## src/rtl/reg_file_if.sv

```systemverilog
// Decode-stage register file bus: two read ports and one write port.
// The master drives indices, write data and enable; the slave returns read data.
interface reg_file_if #(
    parameter int DATA_W = 32,
    parameter int ADDR_W = 5
);
    logic              write;
    logic [ADDR_W-1:0] PR1;
    logic [ADDR_W-1:0] PR2;
    logic [ADDR_W-1:0] WR;
    logic [DATA_W-1:0] WD;
    logic [DATA_W-1:0] RD1;
    logic [DATA_W-1:0] RD2;

    modport master (
        output write, PR1, PR2, WR, WD,
        input  RD1, RD2
    );

    modport slave (
        input  write, PR1, PR2, WR, WD,
        output RD1, RD2
    );
endinterface

```

## src/rtl/reg_file.sv

```systemverilog
// 32x32 register file: writes commit on the rising edge and reads register on the
// falling edge, so a same-cycle write is visible half a cycle later (write-first).
module reg_file #(
    parameter int DATA_W = 32,
    parameter int ADDR_W = 5,
    parameter int DEPTH  = 2 ** ADDR_W
) (
    input  logic       clk,
    input  logic       reset,
    reg_file_if.slave  bus
);

    logic [DATA_W-1:0] rf_mem [DEPTH];

    // NOTE: the array is built from resettable flops rather than a RAM macro,
    // because reset must load every entry with its own index for bring-up.
    always_ff @(posedge clk or negedge reset) begin
        if (!reset) begin
            for (int i = 0; i < DEPTH; i++) begin
                rf_mem[i] <= DATA_W'(i);
            end
        end else if (bus.write && (bus.WR != '0)) begin
            // Register 0 is hard-wired to zero, so writes to it are dropped.
            rf_mem[bus.WR] <= bus.WD;
        end
    end

    // Falling-edge capture sees the value written at the preceding rising edge.
    always_ff @(negedge clk or negedge reset) begin
        if (!reset) begin
            bus.RD1 <= '0;
            bus.RD2 <= '0;
        end else begin
            bus.RD1 <= rf_mem[bus.PR1];
            bus.RD2 <= rf_mem[bus.PR2];
        end
    end

endmodule

```

## src/flat_wrapper.sv

```systemverilog
// flat-port wrapper written by rule: the top's interface ports become plain ports
module reg_file_flat 
#(
    parameter int DATA_W = 32,
    parameter int ADDR_W = 5,
    parameter int DEPTH  = 2 ** ADDR_W
)
  (clk, reset, bus_write, bus_PR1, bus_PR2, bus_WR, bus_WD, bus_RD1, bus_RD2);
  reg_file_if #(.DATA_W(DATA_W), .ADDR_W(ADDR_W)) bus_i ();
  input  logic clk;
  input  logic reset;
  input wire logic [$bits(bus_i.write)-1:0] bus_write;
  input wire logic [$bits(bus_i.PR1)-1:0] bus_PR1;
  input wire logic [$bits(bus_i.PR2)-1:0] bus_PR2;
  input wire logic [$bits(bus_i.WR)-1:0] bus_WR;
  input wire logic [$bits(bus_i.WD)-1:0] bus_WD;
  output wire logic [$bits(bus_i.RD1)-1:0] bus_RD1;
  output wire logic [$bits(bus_i.RD2)-1:0] bus_RD2;
  assign bus_i.write = bus_write;
  assign bus_i.PR1 = bus_PR1;
  assign bus_i.PR2 = bus_PR2;
  assign bus_i.WR = bus_WR;
  assign bus_i.WD = bus_WD;
  assign bus_RD1 = bus_i.RD1;
  assign bus_RD2 = bus_i.RD2;
  reg_file #(.DATA_W(DATA_W), .ADDR_W(ADDR_W), .DEPTH(DEPTH)) u_core (.clk(clk), .reset(reset), .bus(bus_i));
endmodule
```

## config.mk

```make
export PLATFORM = ihp-sg13g2
export DESIGN_NAME = reg_file_flat
export DESIGN_NICKNAME = d
export VERILOG_FILES = /design/src/rtl/reg_file_if.sv /design/src/rtl/reg_file.sv /design/src/flat_wrapper.sv
export SDC_FILE = /design/constraint.sdc
export NUM_CORES = 2
export LEC_CHECK = 0
export ABC_AREA = 1
export BUFFER_PORTS_ARGS = -buffer_cell sg13g2_buf_1
export CORE_MARGIN = 22
export CORE_UTILIZATION = 40
export CTS_CLUSTER_SIZE = 5
export DETAILED_ROUTE_END_ITERATION = 10
export HOLD_SLACK_MARGIN = 0.03
export PLACE_DENSITY_LB_ADDON = 0.1
export SYNTH_ARGS = -nofsm -noshare
export SYNTH_HDL_FRONTEND = slang
export SYNTH_SLANG_ARGS = --single-unit
```

## constraint.sdc

```tcl
create_clock -name clk -period 1 [get_ports clk]
set_input_delay 0.15 -clock clk [delete_from_list [all_inputs] [get_ports clk]]
set_output_delay 0.15 -clock clk [all_outputs]
set_load 0.01 [all_outputs]
```

==> flow_summary.json <==
{
  "place_inst": 10210,
  "ant_nets": 0,
  "place.gp.congestion": 0.5014,
  "grt_setup_unrepaired": "yes",
  "cts_tree": "done",
  "crit_path_end_kind": "output port",
  "grt_pass1_wl_mm": 532.7,
  "setup_viol": 129,
  "layout.cells.non_filler": 10720,
  "grt-ovfl-total": 0,
  "numCtsBuffers": 261,
  "ys_seq_elements": 1056,
  "initial_core_util_pct": 40.33,
  "combPwrFrac_pct": 14.9,
  "cts_max_level": 5,
  "crit_arrival_ps": 1360,
  "hold_ws_ps": 144.1,
  "grt_usage_pct": 13.63,
  "vias": 66350,
  "cts_max_path_buffers": 4,
  "postSynthCellCount": 8155,
  "syn_nets": 8205,
  "mostFrequentLayoutCells": "nand2_1 (2,215), buf_1 (1,674), nand3_1 (1,320)",
  "vdd.ir_drop.worst_mv": 36.87,
  "hold_viol_final": 0,
  "fill_cells": 17090,
  "grt_pass1_vias": 65140,
  "cts_sinks": 1056,
  "path_clk_slew_ps": 30,
  "hold_end": "u_core.rf_mem[582]",
  "slew_viol_final": 0,
  "rrSetupSlack_ps": -400,
  "synth_seq_area_share_pct": 43.55,
  "coreArea_mm2": 0.2945,
  "critPathMaxFanout": 1,
  "path_class": "flip-flop to output port",
  "final_common_cell": "nand2_1",
  "power_frac_clock_pct": 38.0,
  "maxCapViolCount": 0,
  "hold-path-cell-count": 3,
  "rr_worst_depth": 9,
  "syn_avg_cell_area_um2": 14.57,
  "status": "complete, but fails checks",
  "place_hpwl_mm": 289.5,
  "p_leak_nw": 9894,
  "synth_flop_cell": "dfrbpq_1",
  "root_buffer": "buf_16",
  "switching_share_pct": 21.66,
  "io_pins": 114,
  "post_drt_via_cell_ratio": 6.190,
  "internal_power_w": 0.1190,
  "first_iter_violations": 4382,
  "drv_fanout": 1,
  "drt_pass1_iterations": 5,
  "drc": 0,
  "stdcell_area_mm2": 0.1555,
  "rows": 143,
  "seqCellArea_mm2": 0.05239,
  "antenna_found_initial": 4,
  "dieArea_mm2": 0.3468,
  "multi_input_area_mm2": 0.05044,
  "die_width_um": 588.9,
  "drive_gt1_share_pct": 25.45,
  "nWellTaps": 0,
  "routedWlPerCell_um": 34.90,
  "die_y_um": 588.9,
  "dpl-instance-area_mm2": 0.1373,
  "portBuffers": 113,
  "r2r_end": "u_core.bus.RD1[12]",
  "worst_pin_slew_ps": 310.6,
  "powerDensity_mw_per_mm2": 976.4,
  "grt_max_degree": 17,
  "hold_start": "bus_WD[6]",
  "slew_headroom_pct": 87.61,
  "layout_setup_ws_ps": -506.6,
  "failed_checks": "max-fanout violations, negative setup slack",
  "holdCritPathClass": "input port to flip-flop",
  "finalClockSkew_ps": 41.10,
  "clkLatencyLatePin_ps": 490,
  "syn-cell-area_mm2": 0.1188,
  "cp.required_ps": 850,
  "syn2layout_area_growth_pct": 30.93,
  "start_kind": "flip-flop",
  "drt-total-wl_mm": 374.1,
  "nNetsFinal": 10710,
  "power_switching_w": 0.03288,
  "synth.distinct_cells": 24,
  "p_seq_share_pct": 47.2,
  "yosysWarnings": 1,
  "r2r-start": "u_core.rf_mem[844]"
}
## metrics by stage
stage | TNS (ps) | util (%) | power [W] | setup slack (ps)
after detailed placement | -462530 | 46.61 | 0.09206 | -1166
after CTS | -53730 | 52.33 | 0.1508 | -660.3
final | -47270 | 52.81 | 0.1518 | -506.6
after global routing | -58600 | 52.81 | 0.1567 | -672.4
after floorplan | -28560 | - | 0.08174 | -496.5
after global placement | -447550 | 46.60 | 0.09180 | -1031
## cells in the mapped netlist (4+ instances only)
library cell	count	area, um^2
a21o_1	4	50.80
buf_4	182	2642
a21oi_1	374	3393
nor3_2	6	97.98
nor2b_1	20	181.4
dfrbpq_1	1056	51730
nand3_1	1320	11980
nor4_2	4	87.09
inv_4	4	43.55
nand2_2	326	3549
nor2_2	7	76.20
buf_16	120	5443
o21ai_1	1042	9453
nand2_1	2425	17600
nand2b_1	140	1270
buf_1	112	812.9
buf_2	98	889.1
nor3_1	18	163.3
inv_1	507	2760
nor2_1	156	1132
buf_8	226	5331
## how the worst max path moves through the flow
stage	cells past startpoint	endpoint	start	slack, ps
after global placement	12	u_core.bus.RD1[12]	bus_PR1[2]	-1030
after detailed placement	13	u_core.bus.RD1[11]	bus_PR1[2]	-1170
final	2	bus_RD2[30]	u_core.bus.RD2[30]	-510
after floorplan	13	u_core.bus.RD1[16]	bus_PR1[2]	-500
after CTS	1	bus_RD1[24]	u_core.bus.RD1[24]	-660
after global routing	2	bus_RD1[28]	u_core.bus.RD1[28]	-670
## worst max-delay path, stage by stage (launching register included)
cell and delay (ps):
dfrbpq_2 200, buf_8 90, buf_8 80
## timing repair
| action | in CTS | in global routing |
|---|---|---|
| endpoints found under the hold margin | 201 | 0 |
| hold buffers | 27 | 0 |
| cloned | 0 | 0 |
| gates resized for setup | 724 | 350 |
| setup buffers | 72 | 47 |
| pin swaps | 342 | 268 |
| setup endpoints to repair | 128 | 129 |
## cells by family (layout without fill, tap and decap cells)
kind of cell / after synthesis / count (layout) / share of synthesized area (%)
AO/OA/AOI/OAI: 1420 / 1420 / 10.86
other: 0 / 2 / 0
AND/OR/NAND/NOR: 4425 / 4425 / 30.45
flip-flops: 1056 / 1056 / 43.55
buffers and inverters: 1254 / 3816 / 15.14
## cell type report
type                            count  share of cell area, %
Clock inverter                     65                 0.2275
Multi-Input combinational cell   5845                  32.43
Sequential cell                  1056                  33.69
Clock buffer                      321                  8.197
Antenna cell                        2               0.007000
Timing Repair Buffer             2915                  23.37
Inverter                          515                  2.071
## per-layer routing
| metal | vias to the layer above | global-route usage (%) | routed length (um) |
|---|---|---|---|
| Metal3 | 2296 | 23.87 | 179000 |
| Metal5 | - | 0 | 263 |
| Metal1 | 32470 | - | - |
| Metal4 | 42 | 0.5138 | 17780 |
| Metal2 | 31550 | 30.77 | 177100 |
## state kept, by name, indices dropped and copies added (netlist names)
| register | flops |
|---|---|
| u_core.rf_mem | 992 |
| u_core.bus.RD1 | 32 |
| u_core.bus.RD2 | 32 |
## power groups by stage
stage / Combinational [W] / Sequential [W] / Clock, W
floorplan: 0.0114 / 0.0701 / 0.000277
global route: 0.0247 / 0.0722 / 0.0597
detailed placement: 0.0207 / 0.0711 / 0.000277
CTS: 0.0218 / 0.0713 / 0.0577
global placement: 0.0204 / 0.0711 / 0.000277
finish: 0.0226 / 0.0716 / 0.0577
(Power assumes the default switching activity.)
